`config.mk`:
```
export PLATFORM = ihp-sg13g2
export DESIGN_NAME = neuron_accumulator
export DESIGN_NICKNAME = d
export VERILOG_FILES = /design/src/rtl/neural_network_pkg.sv /design/src/rtl/fixed_point_saturator.sv /design/src/rtl/neuron_accumulator.sv
export SDC_FILE = /design/constraint.sdc
export NUM_CORES = 1
export LEC_CHECK = 0
export BUFFER_PORTS_ARGS = -buffer_cell sg13g2_buf_2
export CAP_MARGIN = 20
export CORE_UTILIZATION = 59
export CTS_BUF_LIST = sg13g2_buf_8 sg13g2_buf_16
export DETAILED_ROUTE_END_ITERATION = 8
export HOLD_SLACK_MARGIN = 0.02
export PLACE_DENSITY = 0.89
export SLEW_MARGIN = 40
export SYNTH_ARGS = -nofsm -noshare
export SYNTH_HDL_FRONTEND = slang
export SYNTH_HIERARCHICAL = 1
export SYNTH_SLANG_ARGS = --single-unit
```
`constraint.sdc`:
```
create_clock -name clk_in -period 2.18 [get_ports clk_in]
set_input_delay 0.436 -clock clk_in [delete_from_list [all_inputs] [get_ports clk_in]]
set_output_delay 0.436 -clock clk_in [all_outputs]
set_load 0.02 [all_outputs]
```
`src/rtl/neural_network_pkg.sv`:
```
// Shared fixed-point types, limits and the accumulator FSM encoding for the neuron datapath
// (multiplier, saturator, accumulator).
package neural_network_pkg;

    localparam int FIXED_POINT_LENGTH   = 16;
    localparam int FIXED_POINT_POSITION = 10;

    typedef logic signed [FIXED_POINT_LENGTH-1:0] fixed_point_t;

    typedef enum logic [1:0] {
        IDLE  = 2'd0,
        ACCUM = 2'd1,
        DONE  = 2'd2
    } accum_state_t;

    // Clamp limits of the fixed-point word, shared with the multiplier's saturation path.
    localparam fixed_point_t MAX_VALUE = {1'b0, {(FIXED_POINT_LENGTH-1){1'b1}}};
    localparam fixed_point_t MIN_VALUE = {1'b1, {(FIXED_POINT_LENGTH-1){1'b0}}};

endpackage

```
`src/rtl/fixed_point_saturator.sv`:
```
// Combinational signed clamp from IN_LENGTH bits down to OUT_LENGTH bits (IN_LENGTH >= OUT_LENGTH).
module fixed_point_saturator #(
    parameter int IN_LENGTH  = 20,
    parameter int OUT_LENGTH = 16
) (
    input  logic signed [IN_LENGTH-1:0]  value_in,
    output logic signed [OUT_LENGTH-1:0] value_out
);

    // The value fits when every bit from the output sign bit upward agrees.
    logic [IN_LENGTH-OUT_LENGTH:0] top_bits;

    always_comb begin
        top_bits = value_in[IN_LENGTH-1:OUT_LENGTH-1];
        if ((&top_bits) || !(|top_bits)) begin
            value_out = value_in[OUT_LENGTH-1:0];
        end else if (value_in[IN_LENGTH-1]) begin
            value_out = {1'b1, {(OUT_LENGTH-1){1'b0}}};
        end else begin
            value_out = {1'b0, {(OUT_LENGTH-1){1'b1}}};
        end
    end

endmodule

```
`src/rtl/neuron_accumulator.sv`:
```
// Sums NUM_INPUTS signed fixed-point products onto a bias and emits one saturated result per start.
// Optional macro NEURON_ACCUMULATOR_RELU_EN clamps negative results to zero.
module neuron_accumulator #(
    parameter int FIXED_POINT_LENGTH   = 16,
    parameter int FIXED_POINT_POSITION = 10,
    parameter int NUM_INPUTS           = 8
) (
    input  logic                          clk_in,
    input  logic                          rst_in,
    input  logic                          start_in,
    input  logic [FIXED_POINT_LENGTH-1:0] bias_in,
    input  logic [FIXED_POINT_LENGTH-1:0] product_in,
    input  logic                          product_valid_in,
    output logic [FIXED_POINT_LENGTH-1:0] sum_out,
    output logic                          sum_valid_out,
    output logic                          busy_out
);

    import neural_network_pkg::*;

    localparam int L          = FIXED_POINT_LENGTH;
    localparam int ACC_LENGTH = L + $clog2(NUM_INPUTS + 1);
    localparam int CNT_W      = $clog2(NUM_INPUTS + 1);

    // Bias and products share one Q format, so no alignment shift exists; reject nonsense configs.
    if (NUM_INPUTS < 1 || FIXED_POINT_POSITION >= FIXED_POINT_LENGTH) begin : g_bad_param
        $error("neuron_accumulator: invalid NUM_INPUTS or FIXED_POINT_POSITION");
    end

    accum_state_t                 state_reg, state_next;
    logic signed [ACC_LENGTH-1:0] acc_reg, acc_next;
    logic [CNT_W-1:0]             count_reg, count_next;
    logic [L-1:0]                 sum_reg, sum_next;
    logic                         valid_reg, valid_next;
    logic                         busy_reg;

    logic signed [L-1:0]          sat_value;
    logic [L-1:0]                 result_value;

    fixed_point_saturator #(
        .IN_LENGTH  (ACC_LENGTH),
        .OUT_LENGTH (L)
    ) u_saturator (
        .value_in  (acc_reg),
        .value_out (sat_value)
    );

`ifdef NEURON_ACCUMULATOR_RELU_EN
    assign result_value = sat_value[L-1] ? '0 : sat_value;
`else
    assign result_value = sat_value;
`endif

    always_comb begin
        state_next = state_reg;
        acc_next   = acc_reg;
        count_next = count_reg;
        sum_next   = sum_reg;
        valid_next = 1'b0;
        case (state_reg)
            IDLE: begin
                if (start_in) begin
                    acc_next   = {{(ACC_LENGTH-L){bias_in[L-1]}}, bias_in};
                    count_next = '0;
                    state_next = ACCUM;
                end
            end
            ACCUM: begin
                if (product_valid_in) begin
                    acc_next   = acc_reg + {{(ACC_LENGTH-L){product_in[L-1]}}, product_in};
                    count_next = count_reg + CNT_W'(1);
                    if (count_reg == CNT_W'(NUM_INPUTS - 1)) begin
                        state_next = DONE;
                    end
                end
            end
            DONE: begin
                sum_next   = result_value;
                valid_next = 1'b1;
                state_next = IDLE;
            end
            default: state_next = IDLE;
        endcase
    end

    always_ff @(posedge clk_in) begin
        if (rst_in) begin
            state_reg <= IDLE;
            acc_reg   <= '0;
            count_reg <= '0;
            sum_reg   <= '0;
            valid_reg <= 1'b0;
            busy_reg  <= 1'b0;
        end else begin
            state_reg <= state_next;
            acc_reg   <= acc_next;
            count_reg <= count_next;
            sum_reg   <= sum_next;
            valid_reg <= valid_next;
            busy_reg  <= (state_next != IDLE);
        end
    end

    assign sum_out       = sum_reg;
    assign sum_valid_out = valid_reg;
    assign busy_out      = busy_reg;

endmodule

```
Word-level counts from Yosys, hierarchy flattened
Index checks and enable logic that the tools add are counted.
{"block": "totals", "output_inout_bits": 18, "register_bits": 44, "wordCells": 34, "latch_bits": 0, "mem_count": 0, "mem_bits_rw": 0, "inputBits": 36, "romBits": 0}
{"block": "op_classes", "bitwise_logic": 0, "n_div": 0, "n_lt_le_gt_ge": 0, "reduce_logical": 8, "mux": 13, "shift": 0, "n_mul": 0, "addsub": 2, "n_eq_ne": 5}
{"cell": "two-way mux 20 bit", "count": 2}
{"cell": "one-hot mux 20 bit (2 select lines)", "count": 1}
{"cell": "two-way mux 16 bit", "count": 2}
{"cell": "adder 20 bit", "count": 1}
{"cell": "two-way mux 4 bit", "count": 2}
{"cell": "one-hot mux 4 bit (2 select lines)", "count": 1}
{"cell": "two-way mux 2 bit", "count": 3}
{"cell": "AND reduction 5 bit", "count": 1}
{"cell": "OR reduction 5 bit", "count": 1}
{"cell": "adder 4 x 1 -> 4 bit, second input constant", "count": 1}
{"cell": "equality test 4 x 3 -> 1 bit, second input constant", "count": 1}
{"cell": "!= test 2 bit, second input constant", "count": 2}
{"cell": "one-hot mux 2 bit (2 select lines)", "count": 1}
{"cell": "nonzero test 2 bit", "count": 2}
{"cell": "AND reduction 3 bit", "count": 1}
{"cell": "equality test 2 x 1 -> 1 bit, second input constant", "count": 1}
{"cell": "equality test 2 bit, second input constant", "count": 1}
{"cell": "logical NOT 2 bit", "count": 1}
{"cell": "logical NOT 1 bit", "count": 1}
{"cell": "logical OR 1 bit", "count": 1}
{"cell": "two-way mux 1 bit", "count": 1}

Longest topological paths before layout
Gate-level depths: netlist (run 1).
{"block": "depth", "word_depth": 5, "depth_mapped": 10, "depth_no_buf": 10}

By module
Netlist (run 1), hierarchy kept.
{"module": "neuron_accumulator", "instances": 1, "seq_area_each_um2": 2155.5, "cells_per_inst": 398, "area_per_inst_um2": 5457.3}
{"module": "fixed_point_saturator", "instances": 1, "seq_area_each_um2": 0.0, "cells_per_inst": 59, "area_per_inst_um2": 680.4}

Worst setup path after synthesis (run 1)
OpenSTA, ideal clock, no wires.
{"block": "synth_path", "kind": "in2reg", "from": "input product_in[4]", "to": "register acc_reg[19]", "cell_stages": 10, "t_required_ns": 2.059, "setup_ns": 0.121, "arrival_time_ns": 1.918, "path_slack_ns": 0.141, "path_cell_list": "a221oi_1 o21ai_1 and4_1 a221oi_1 a22oi_1 nor3_2 a21oi_2 mux2_1 mux2_1 or3_1"}
{"block": "synth_via", "elab_chain_len": 3}
{"element": "start, declared", "line": "neuron_accumulator.sv:12", "rtl": "input logic [FIXED_POINT_LENGTH-1:0] product_in,"}
{"element": "adder 20 bit", "line": "neuron_accumulator.sv:70", "rtl": "acc_next = acc_reg + {{(ACC_LENGTH-L){product_in[L-1]}}, product_in};"}
{"element": "two-way mux 20 bit", "line": "neuron_accumulator.sv:69", "rtl": "if (product_valid_in) begin"}
{"element": "one-hot mux 20 bit (2 select lines)", "line": "neuron_accumulator.sv:60", "rtl": "case (state_reg)"}
{"element": "end signal, assigned", "line": "neuron_accumulator.sv:96", "rtl": "acc_reg <= acc_next;"}
{"element": "end, declared", "line": "neuron_accumulator.sv:31", "rtl": "logic signed [ACC_LENGTH-1:0] acc_reg, acc_next;"}
Every way passes these cells. The select of a mux whose other input is x is not followed.
A chain may end at the register's enable or synchronous reset.

Worst setup path in the final report (run 1)
{"block": "layout_path", "from": "input product_in[9]", "to": "register acc_reg[17]"}
The elaborated chain is that of the path after synthesis.

==> results of run 1 <==
## cell families (layout without fill, tap and decap cells)
logic type,after synthesis,count (layout),synth area share [%]
other,1,44,0.118
AOI/OAI and AO/OA,124,124,21.5
DFF,44,44,35.1
and+or+nand+nor,223,223,31.5
buffers and inverters,45,127,6.65
muxes,5,5,1.54
xor gates and xnor gates,15,15,3.55
## worst paths after layout
path,end,slack [ns]
worst max-delay path,acc_reg[17],0.18
worst max register to register,acc_reg[17],0.23
worst min register to register,sum_out[4],0.30
worst min-delay path,sum_out[4],0.30
## layout by cell type (no fill, tap or decap), types with 3 or more instances in the layout
master and n:
tiehi 44, xnor2_1 12, buf_8 9, or3_1 3, a21o_1 10, dfrbpq_1 44
nand4_1 20, and4_1 3, and2_1 3, nand2_1 55, a221oi_1 25, nor3_1 15
buf_2 55, and3_1 4, o21ai_1 27, inv_1 18, nor2b_1 15, nand2b_1 12
buf_1 45, mux2_1 3, nor2_1 61, nand3_1 18, a22oi_1 11, nor4_1 3
a21oi_1 50, xor2_1 3
## where the power goes
part / internal, W / total, W / switching, W
sequential: 0.00114 / 0.00117 / 0.0000361
clock: 0.000309 / 0.000519 / 0.000210
combinational: 0.000153 / 0.000373 / 0.000219
total: 0.00160 / 0.00206 / 0.000466
## layer usage
layer / vias to the layer above / GRT usage [%] / routed length [microns]
Metal5: - / 0 / 10
Metal4: 6 / 0.808 / 1180
Metal3: 209 / 13.6 / 5290
Metal2: 1607 / 25.2 / 6400
Metal1: 1878 / - / -
## layout make-up
class | count | area (sq um) | share of cell area (%)
clock buffers | 9 | 212 | 2.95
multi-input cells | 367 | 3580 | 49.8
clock inverters | 4 | 21.8 | 0.303
repair buffers | 100 | 826 | 11.5
inverters | 14 | 76.2 | 1.06
flip-flops and latches | 44 | 2160 | 30.0
tie cells | 44 | 319 | 4.44
## repair_timing
action	4_1_cts	5_1_grt
setup buffers	0	1
endpoints found under the setup margin	0	3
resized for setup	0	1
## stage by stage
step | area, sq um | hold WS, ns | instances | TNS (ns) | setup slack (ns)
global placement | 6930 | 0.280 | 568 | 0 | 0.0962
detailed placement | 6930 | 0.289 | 568 | -0.117 | -0.0660
floorplan | 6450 | 0.268 | 500 | 0 | 0.141
global route | 7190 | 0.320 | 582 | 0 | 0.0351
finish | 7190 | 0.297 | 582 | 0 | 0.179
CTS | 7170 | 0.302 | 581 | 0 | 0.110
## tightest hold or removal path: stages, from the launching register on
cell and delay, ns:
dfrbpq_1 0.17, nand2_1 0.04, a21oi_1 0.05
==> reports/metrics.yaml, run 1 <==
status:
  outcome: "finished, final reports clean"
synth:
  synth.most_common_cell: "nor2_1"
  syn_avg_cell_area_sq_um: 13.4
  synthDistinctLibCells: 34
  synth.cell_area_sq_mm: 0.00614
  synthCells: 457
  ys_warn_count: 4
  synth_top_area_share_pct: 35.1
  synth_top_flop_cell: "dfrbpq_1"
  synth_area_leader_cell: "dfrbpq_1"
  synth_area_leaders: "dfrbpq_1 35%, a21oi_1 7.4%, nor2_1 7.2%, nand2_1 6.5%, a221oi_1 5.9%"
  ys_seq_area_share_pct: 35.1
  synth-seq-cells: 44
  synth_common_cells: "61 x nor2_1, 55 x nand2_1, 50 x a21oi_1"
setup_path:
  critPathTopFamily: "simple AND/OR/NAND/NOR gates"
  cp_slowest_cell: "mux2_2"
  crit_type: "input port to register"
  endpoint_kind: "register"
  worstRegToRegCells: 12
  max_stage_delay_ns: 0.20
  cp_num_buf_inv: 3
  crit_start: "product_in[9]"
  path_cells: "buf_2 -> xnor2_1 -> nor4_2 -> and3_1 -> a221oi_1 -> buf_2 -> nand3_1 -> nand4_1 -> a21oi_2 -> buf_2 -> mux2_2 -> nor4_1 -> nand3b_1"
  path_common_cell: "buf_2"
  crit_required_ns: 2.23
  cp-start-kind: "input port"
  worstPathMaxFanout: 6
  r2r-start: "acc_reg[9]"
  critPathArrivalTime_ns: 2.05
  path_depth: 13
detailed_routing:
  vias_per_cell: 6.36
  drt_iter0_markers: 386
  wire_per_inst_microns: 22.1
  final_antenna_net_count: 0
  routed_wl_microns: 12900
  drtPass1Iterations: 5
  drc: 0
  vias: 3700
global_routing:
  track_usage_pct: 9.53
  antenna_found_initial: 0
  grt.overflow.total: 0
  grt_max_degree: 9
  grt_pass1_vias: 3511
  grt_pass1_wl_microns: 21000
placement:
  dp_hpwl_microns: 10200
  gp_congestion: 0.505
  numPortBuffers: 53
cts:
  clk_root_buffer_cell: "buf_8"
  cts-htree-levels: 3
  cts_buffer_depth: 2
  cts.clk_slew.worst_paths_ns: 0.03
  clock_latency_ns: 0.18
  ctsHoldBuffers: 0
  cts_tree: "done"
  clock_sinks: 44
  cts_buffers: 9
power_and_ir_drop:
  power_w: 0.00206
  power_leakage_nw: 204
  ir_drop_mv: 3.16
  pwr_density_cell_mw_per_mm2: 287
floorplanning:
  die_h_microns: 137
  ios: 54
  start_util_pct: 61.7
  taps: 0
  core_sq_mm: 0.00995
  chipWidth_microns: 137
  core.rowCount: 26
  die_area_sq_mm: 0.0188
final_layout:
  drive_gt1_share_pct: 12.5
  final_util_pct: 72.2
  antennaDiodeCount: 0
  largest_reg_flops: 20
  areaGrowthSynthToFinish_pct: 17.1
  fin_nets: 616
  fill_cells: 500
timing:
  finClkSkew_ns: 0.00508
  drv_fanout: 0
  rsz0062_at_grt: "false"
  setup_viol: 0
  relSlewSlack_pct: 88.2
  period_needed_ns: 2.00
  finalCritPeriodShare_pct: 91.8
  slew_viol_final: 0
  finalHoldViolCount: 0
  fmax_ghz: 0.500
  tightest_slew_ns: 0.295
min_path:
  min_from: "sum_out[4]"
  hp-class: "register to register"
  hold_depth: 2
flow_run:
  cap_violations: 0
Power figures use the tool's default switching activity.
==> run 2: changes to the inputs <==
--- a/config.mk
+++ b/config.mk
@@ -5,13 +5,16 @@
 export SDC_FILE = /design/constraint.sdc
 export NUM_CORES = 1
 export LEC_CHECK = 0
+export ABC_AREA = 1
 export BUFFER_PORTS_ARGS = -buffer_cell sg13g2_buf_2
 export CAP_MARGIN = 20
-export CORE_UTILIZATION = 59
+export CORE_MARGIN = 22
+export CORE_UTILIZATION = 57
 export CTS_BUF_LIST = sg13g2_buf_8 sg13g2_buf_16
 export DETAILED_ROUTE_END_ITERATION = 8
 export HOLD_SLACK_MARGIN = 0.02
-export PLACE_DENSITY = 0.89
+export PLACE_DENSITY = 0.88
+export SETUP_SLACK_MARGIN = 0.15
 export SLEW_MARGIN = 40
 export SYNTH_ARGS = -nofsm -noshare
 export SYNTH_HDL_FRONTEND = slang
==> run 2 against run 1 <==
Against the previous run: combinational power about the same; clock power down 0.8%; critical path depth up 10; fmax down 0.48%; total power up 0.33%; critical endpoint is now acc_reg[16]; synthesized cell count down 11%.
==> reports/metrics.yaml, run 2 <==
synth:
  ys_warn_count: 4  # unchanged
  synth_compound_area_share_pct: 20.9  # -0.67 points
  synthXorXnorAreaFrac_pct: 3.55  # +0.0059 points
  synth-simple-area-share_pct: 25.6  # -5.9 points
  synthDistinctLibCells: 29  # -15%
  synthCells: 407  # -11%
  synth_mux_area_share_pct: 0  # -1.5 points
  ys_seq_area_share_pct: 40.6  # +5.5 points
  synth_top_area_share_pct: 40.6  # +5.5 points
  syn_avg_cell_area_sq_um: 13.0  # -2.9%
  synth_area_leaders: "dfrbpq_1 41%, a21oi_1 10%, nand2_1 9.3%, o21ai_1 8.2%, inv_1 5.1%"
  synth_common_cells: "68 x nand2_1, 61 x a21oi_1, 50 x inv_1"
  synth.most_common_cell: "nand2_1"
  synth_top_flop_cell: "dfrbpq_1"
  synth_area_leader_cell: "dfrbpq_1"
  synth-seq-cells: 44  # unchanged
  synth_comb_area_leader: "simple AND/OR/NAND/NOR gates"
  synth.cell_area_sq_mm: 0.00531  # -13%
detailed_routing:
  drt_iter0_markers: 187  # -52%
  wire_per_inst_microns: 20.1  # -9.3%
  routed_wl_microns: 10700  # -17%
  final_antenna_net_count: 0  # unchanged
  drtPass1Iterations: 4  # -1
  vias_per_cell: 5.56  # -13%
  vias: 2975  # -20%
  drc: 0  # unchanged
setup_path:
  crit_start: "product_in[0]"
  rr_endpoint: "acc_reg[16]"
  worstRegToRegCells: 22  # +10
  crit_type: "input port to register"
  endpoint_kind: "register"
  critPathArrivalTime_ns: 2.06  # about the same
  worstPathMaxFanout: 3  # -3
  crit_required_ns: 2.23  # about the same
  cp-start-kind: "input port"
  cp-endpoint: "acc_reg[16]"
  rrSetupSlack_ns: 0.26  # +0.03 ns
  r2r-start: "acc_reg[0]"
final_layout:
  drive_gt1_share_pct: 17.8  # +5.2 points
  final_util_pct: 71.0  # -1.2 points
  multiInputGateArea_sq_mm: 0.00266  # -26%
  layout_commonest_cell: "nand2_1"
  register_area_sq_mm: 0.00216  # unchanged
  areaGrowthSynthToFinish_pct: 21.3
  antennaDiodeCount: 0  # unchanged
  layout_common_cells: "67 x nand2_1, 61 x a21oi_1, 54 x inv_1, 54 x buf_2, 48 x o21ai_1"
  fin_nets: 569  # -7.6%
  fill_cells: 457  # -8.6%
  stdcell_count: 535  # -8.1%
  largest_reg_flops: 20  # unchanged
power_and_ir_drop:
  combPwrFrac_pct: 18.2  # +0.2 points
  power_frac_seq_pct: 57.0  # +0.2 points
  internal_power_w: 0.00160  # +0.38%
  ir_drop_mv: 3.00  # -5.3%
  switching_share_pct: 22.5  # -0.035 points
  power_leakage_nw: 198  # -2.9%
  p_switching_w: 0.000466  # +0.17%
  clockPowerShare_pct: 24.9  # -0.2 points
  pwr_density_cell_mw_per_mm2: 321  # +12%
global_routing:
  track_usage_pct: 7.53  # -2.0 points
  grt_pass1_vias: 2899  # -17%
  grt_max_degree: 9  # unchanged
  antenna_found_initial: 0  # unchanged
  grt_pass1_wl_microns: 17200  # -18%
  grt.overflow.total: 0  # unchanged
timing:
  tightest_slew_ns: 0.379  # +0.0843 ns
  rsz0062_at_grt: "true"
  worst_slack_ns: 0.170  # -0.00959 ns
  drv_fanout: 0  # unchanged
  finalCritPeriodShare_pct: 92.2  # +0.44 points
  slew_viol_final: 0  # unchanged
  fmax_ghz: 0.497  # -0.48%
  finalHoldViolCount: 0  # unchanged
  period_needed_ns: 2.01  # +0.00959 ns
  finClkSkew_ns: 0.00259  # -0.00249 ns
  finalSetupTns_ns: 0  # unchanged
  relSlewSlack_pct: 84.9  # -3.4 points
  setup_viol: 0  # unchanged
placement:
  dpl.cell_count: 507  # -11%
  dp_hpwl_microns: 8500  # -17%
  gp_congestion: 0.505  # about the same
  numPortBuffers: 53  # unchanged
  place_ws_ns: -0.0549  # +0.0111 ns
status:
  outcome: "finished, final reports clean"
cts:
  cts_tree: "done"
  clock_sinks: 44  # unchanged
  cts_buffers: 9  # unchanged
  cts.clk_slew.worst_paths_ns: 0.03  # about the same
  clock_latency_ns: 0.17  # about the same
  cts_buffer_depth: 2  # unchanged
  cts-htree-levels: 3  # unchanged
  clk_root_buffer_cell: "buf_8"
  ctsHoldBuffers: 0  # unchanged
floorplanning:
  die_h_microns: 141  # +2.6%
  core_sq_mm: 0.00907  # -8.9%
  die_area_sq_mm: 0.0197  # +5.2%
  start_util_pct: 58.5  # -3.1 points
  ios: 54  # unchanged
  core.rowCount: 25  # -3.8%
  taps: 0  # unchanged
  chipWidth_microns: 141  # +2.6%
min_path:
  hp-class: "register to register"
flow_run:
  cap_violations: 0  # unchanged
-- run 2: cell types whose count changed after synthesis, sizes merged, moves of 5 or more --
| cell | previous run | this run |
|---|---|---|
| a22oi | 11 | 6 |
| a221oi | 25 | 2 |
| inv | 14 | 52 |
| buf | 31 | 18 |
| a21o | 10 | 2 |
| nand2 | 55 | 92 |
| o21ai | 27 | 48 |
| nand4 | 20 | 2 |
| nor2 | 61 | 21 |
| xnor2 | 12 | 7 |
| nor3 | 17 | 5 |
| nor2b | 16 | 9 |
| a21oi | 51 | 61 |
| mux2 | 5 | 0 |
-- run 2: cell type report --
class / count / area share [%]
clock buffers: 9 / 3.29
flip-flops and latches: 44 / 33.5
repair buffers: 90 / 12.3
tie cells: 44 / 4.96
clock inverters: 4 / 0.338
inverters: 52 / 4.45
multi-input cells: 292 / 41.3
-- run 2: worst max-delay path, stage by stage --
cell	delay, ns
buf_16	0.05
nand2_2	0.07
o21ai_1	0.14
nand2_1	0.10
nand2_2	0.05
nand2_2	0.05
nand2_2	0.04
nand3_1	0.08
nand2_2	0.05
nand2_2	0.05
nand2_2	0.04
nand3_1	0.10
nand2_2	0.06
nand2_2	0.05
nand3_1	0.06
nand3_1	0.11
nand2_1	0.08
nand3_1	0.11
nand2_2	0.06
buf_1	0.08
nand4_1	0.08
nand2_1	0.06
o21ai_1	0.06
-- run 2: repair_timing --
item / in CTS / in global routing
gates resized for setup: 0 / 3
setup buffers: 1 / 14
pin swaps: 1 / 5
cloned: 0 / 0
endpoints found under the setup margin: 1 / 5
-- run 2: worst min path at each step --
stage | cells past startpoint | startpoint | to | slack (ns)
2_1_floorplan | 1 | state_reg[0] | sum_valid_out | 0.25
3_3_place_gp | 1 | state_reg[0] | sum_valid_out | 0.26
4_1_cts | 1 | state_reg[0] | sum_valid_out | 0.28
6_report | 1 | state_reg[0] | sum_valid_out | 0.28
3_5_place_dp | 1 | state_reg[0] | sum_valid_out | 0.27
5_1_grt | 1 | state_reg[0] | sum_valid_out | 0.29
-- run 2: power groups by stage --
stage | Clock (W) | Combinational, W | Sequential (W)
3_5_place_dp | 0 | 0.000348 | 0.00119
3_3_place_gp | 0 | 0.000334 | 0.00119
5_1_grt | 0.000555 | 0.000424 | 0.00118
4_1_cts | 0.000523 | 0.000350 | 0.00118
6_report | 0.000515 | 0.000376 | 0.00118
2_1_floorplan | 0 | 0.000296 | 0.00118
-- run 2: cell families after synthesis --
family                 Yosys count
AND/OR/NAND/NOR                160
buffers and inverters           70
flip-flops                      44
other                            1
AO/OA/AOI/OAI                  119
XOR/XNOR                        13
-- run 2: metrics by stage --
step,power [W],hold WS [ns],area [sq um]
3_3_place_gp,0.00152,0.260,6060
6_report,0.00207,0.277,6440
5_1_grt,0.00216,0.289,6440
2_1_floorplan,0.00147,0.249,5620
4_1_cts,0.00205,0.276,6300
3_5_place_dp,0.00154,0.267,6060
-- run 2: layer usage --
layer	global-route usage, %	up-vias	routed length, microns
Metal2	19.2	1291	5500
Metal4	0.310	0	665
Metal3	11.6	115	4570
Metal5	0	-	0
Metal1	-	1569	-
==> run 3: changes to the inputs <==
--- a/config.mk
+++ b/config.mk
@@ -9,11 +9,11 @@
 export BUFFER_PORTS_ARGS = -buffer_cell sg13g2_buf_2
 export CAP_MARGIN = 20
 export CORE_MARGIN = 22
-export CORE_UTILIZATION = 57
+export CORE_UTILIZATION = 55
 export CTS_BUF_LIST = sg13g2_buf_8 sg13g2_buf_16
 export DETAILED_ROUTE_END_ITERATION = 8
 export HOLD_SLACK_MARGIN = 0.02
-export PLACE_DENSITY = 0.88
+export PLACE_DENSITY = 0.85
 export SETUP_SLACK_MARGIN = 0.15
 export SLEW_MARGIN = 40
 export SYNTH_ARGS = -nofsm -noshare
==> constraint.sdc (replaced) <==
create_clock -name clk_in -period 2.5 [get_ports clk_in]
set_input_delay 0.5 -clock clk_in [delete_from_list [all_inputs] [get_ports clk_in]]
set_output_delay 0.5 -clock clk_in [all_outputs]
set_load 0.02 [all_outputs]
==> run 3 against run 2 <==
Against the previous run: final area shrank 2.4%; highest routed layer unchanged; utilization down 3.0 points; clock skew decreased by 0.00056 ns; die area grew 2.5%.
==> reports/metrics.yaml, run 3 (synthesized netlist as in run 2, its figures left out) <==
detailed_routing:
  wire_per_inst_microns: 19.3  # -4.0%
  routed_wl_microns: 10000  # -6.7%
  vias: 2781  # -6.5%
  dr_wl_metal4_microns: 423  # -36%
  drc: 0  # unchanged
  final_antenna_net_count: 0  # unchanged
  vias_per_cell: 5.35  # -3.8%
  metal2_length_microns: 5280  # -4.0%
  drt_iter0_markers: 123  # -34%
  drtPass1Iterations: 4  # unchanged
  metal3_length_microns: 4320  # -5.6%
final_layout:
  multiInputGateArea_sq_mm: 0.00265  # -0.14%
  register_area_sq_mm: 0.00216  # unchanged
  antennaDiodeCount: 0  # unchanged
  final_area_sq_mm: 0.00629  # -2.4%
  layout_common_cells: "68 x nand2_1, 61 x a21oi_1, 54 x inv_1, 53 x buf_2, 48 x o21ai_1"
  layout_commonest_cell: "nand2_1"
  fin_nets: 554  # -2.6%
  largest_reg_flops: 20  # unchanged
  fill_cells: 481  # +5.3%
  areaGrowthSynthToFinish_pct: 18.4
  drive_gt1_share_pct: 17.7  # -0.065 points
global_routing:
  antenna_found_initial: 0  # unchanged
  grt_pass1_wl_microns: 15900  # -8.0%
  track_usage_pct: 6.93  # -0.60 points
  grt_max_degree: 9  # unchanged
  grt_pass1_vias: 2703  # -6.8%
  grt.overflow.total: 0  # unchanged
timing:
  slew_viol_final: 0  # unchanged
  whs_ns: 0.275  # -0.00195 ns
  setup_viol: 0  # unchanged
  worst_slack_ns: 0.395  # +0.225 ns
  finalSetupTns_ns: 0  # unchanged
  relSlewSlack_pct: 85.7  # +0.80 points
  drv_fanout: 0  # unchanged
  rsz0062_at_grt: "false"
  tightest_slew_ns: 0.359  # -0.0200 ns
  fmax_ghz: 0.475
  finalCritPeriodShare_pct: 84.2
  finClkSkew_ns: 0.00203  # -0.000559 ns
  period_needed_ns: 2.11
  finalHoldViolCount: 0  # unchanged
floorplanning:
  ios: 54  # unchanged
  die_h_microns: 142  # +1.2%
  chipWidth_microns: 142  # +1.2%
  start_util_pct: 57.4  # -1.1 points
  core.rowCount: 25  # unchanged
  die_area_sq_mm: 0.0202  # +2.5%
  taps: 0  # unchanged
  core_sq_mm: 0.00925  # +2.0%
status:
  outcome: "finished, final reports clean"
cts:
  cts_tree: "done"
  cts_setup_buffers: 0  # -1
  clock_latency_ns: 0.17  # about the same
  cts_buffer_depth: 2  # unchanged
  clk_root_buffer_cell: "buf_8"
  cts-htree-levels: 3  # unchanged
  ctsHoldBuffers: 0  # unchanged
  cts_buffers: 9  # unchanged
  post_cts_resize_count: 0  # unchanged
  cts.clk_slew.worst_paths_ns: 0.03  # about the same
  clock_sinks: 44  # unchanged
setup_path:
  max_stage_delay_ns: 0.16  # +0.02 ns
  endpoint_kind: "register"
  worstPathMaxFanout: 4  # +1
  cp-start-kind: "input port"
  worstRegToRegCells: 22  # unchanged
  r2r-start: "acc_reg[0]"
  cp_slowest_cell: "o21ai_1"
  rrSetupSlack_ns: 0.57  # +0.31 ns
  rr_endpoint: "acc_reg[18]"
  path_cells: "buf_2 -> nand2_2 -> o21ai_1 -> nand2_1 -> nand2_2 -> nand2_2 -> nand2_2 -> nand3_1 -> nand2_2 -> nand2_2 -> nand2_2 -> nand3_1 -> nand2_2 -> nand2_2 -> nand3_1 -> nand3_1 -> nand2_1 -> nand3_1 -> nand2_2 -> nand3_1 -> nand3_1 -> nand3_1 -> nand2_1"
  crit_required_ns: 2.56  # +0.33 ns
  crit_type: "input port to register"
  path_common_cell: "nand2_2"
  critPathArrivalTime_ns: 2.16  # +0.10 ns
  crit_start: "product_in[0]"
placement:
  placed_area_sq_mm: 0.00606  # about the same
  place_ws_ns: 0.239  # +0.294 ns
  dp_hpwl_microns: 8320  # -2.1%
  gp_congestion: 0.502  # -0.77%
  numPortBuffers: 53  # unchanged
min_path:
  min_to: "sum_valid_out"
  min_from: "state_reg[0]"
  hold_depth: 1  # unchanged
  hp-class: "register to register"
power_and_ir_drop:
  power_leakage_nw: 217  # +9.8%
  ir_drop_mv: 4.15  # +39%
  power_w: 0.00178  # -14%
  pwr_density_cell_mw_per_mm2: 283  # -12%
flow_run:
  cap_violations: 0  # unchanged
==> run 3: cell count changes in the layout (fill, tap and decap cells not counted) <==
cell     delta
buf_1      -13
buf_2       -1
nand2_2     -1
buf_16      -1
nand2_1     +1
==> run 3: worst max path at each step <==
stage / to / slack [ns] / cells after the start
floorplan: acc_reg[18] / 0.51 / 23
global placement: acc_reg[18] / 0.31 / 24
detailed placement: acc_reg[18] / 0.24 / 24
CTS: acc_reg[18] / 0.42 / 23
global route: acc_reg[19] / 0.20 / 21
finish: acc_reg[18] / 0.39 / 23
==> run 3: where the power goes <==
part | total (W) | internal [W] | switching [W]
registers | 0.00103 | 0.000998 | 0.0000286
logic | 0.000305 | 0.000119 | 0.000186
clock network | 0.000449 | 0.000269 | 0.000179
total | 0.00178 | 0.00139 | 0.000394
==> run 3: cell type report <==
cell class                 count  area share (%)
timing repair buffer          75            10.2
sequential                    44            34.3
clock inverter                 4           0.346
clock buffer                   9            3.37
inverter                      52            4.56
tie                           44            5.08
multi-input combinational    292            42.2
==> run 3: stage by stage <==
step / util, % / instances
final: 68.0 / 520
after global routing: 68.0 / 520
after CTS: 68.0 / 520
after detailed placement: 65.5 / 507
after global placement: 65.5 / 507
after floorplan: - / 450
==> run 3: worst max-delay path: cells and delay by family <==
family                 cells  cell delay [ns]
buffers and inverters      1             0.06
AND/OR/NAND/NOR           21             1.44
AO/OA/AOI/OAI              1             0.16
==> run 3: per-layer routing <==
metal	global-route usage [%]	up-vias	part of all wire, %
Metal1	-	1542	-
Metal2	18.3	1155	53
Metal3	10.3	84	43
Metal4	0.141	0	4.2
Metal5	0	-	0
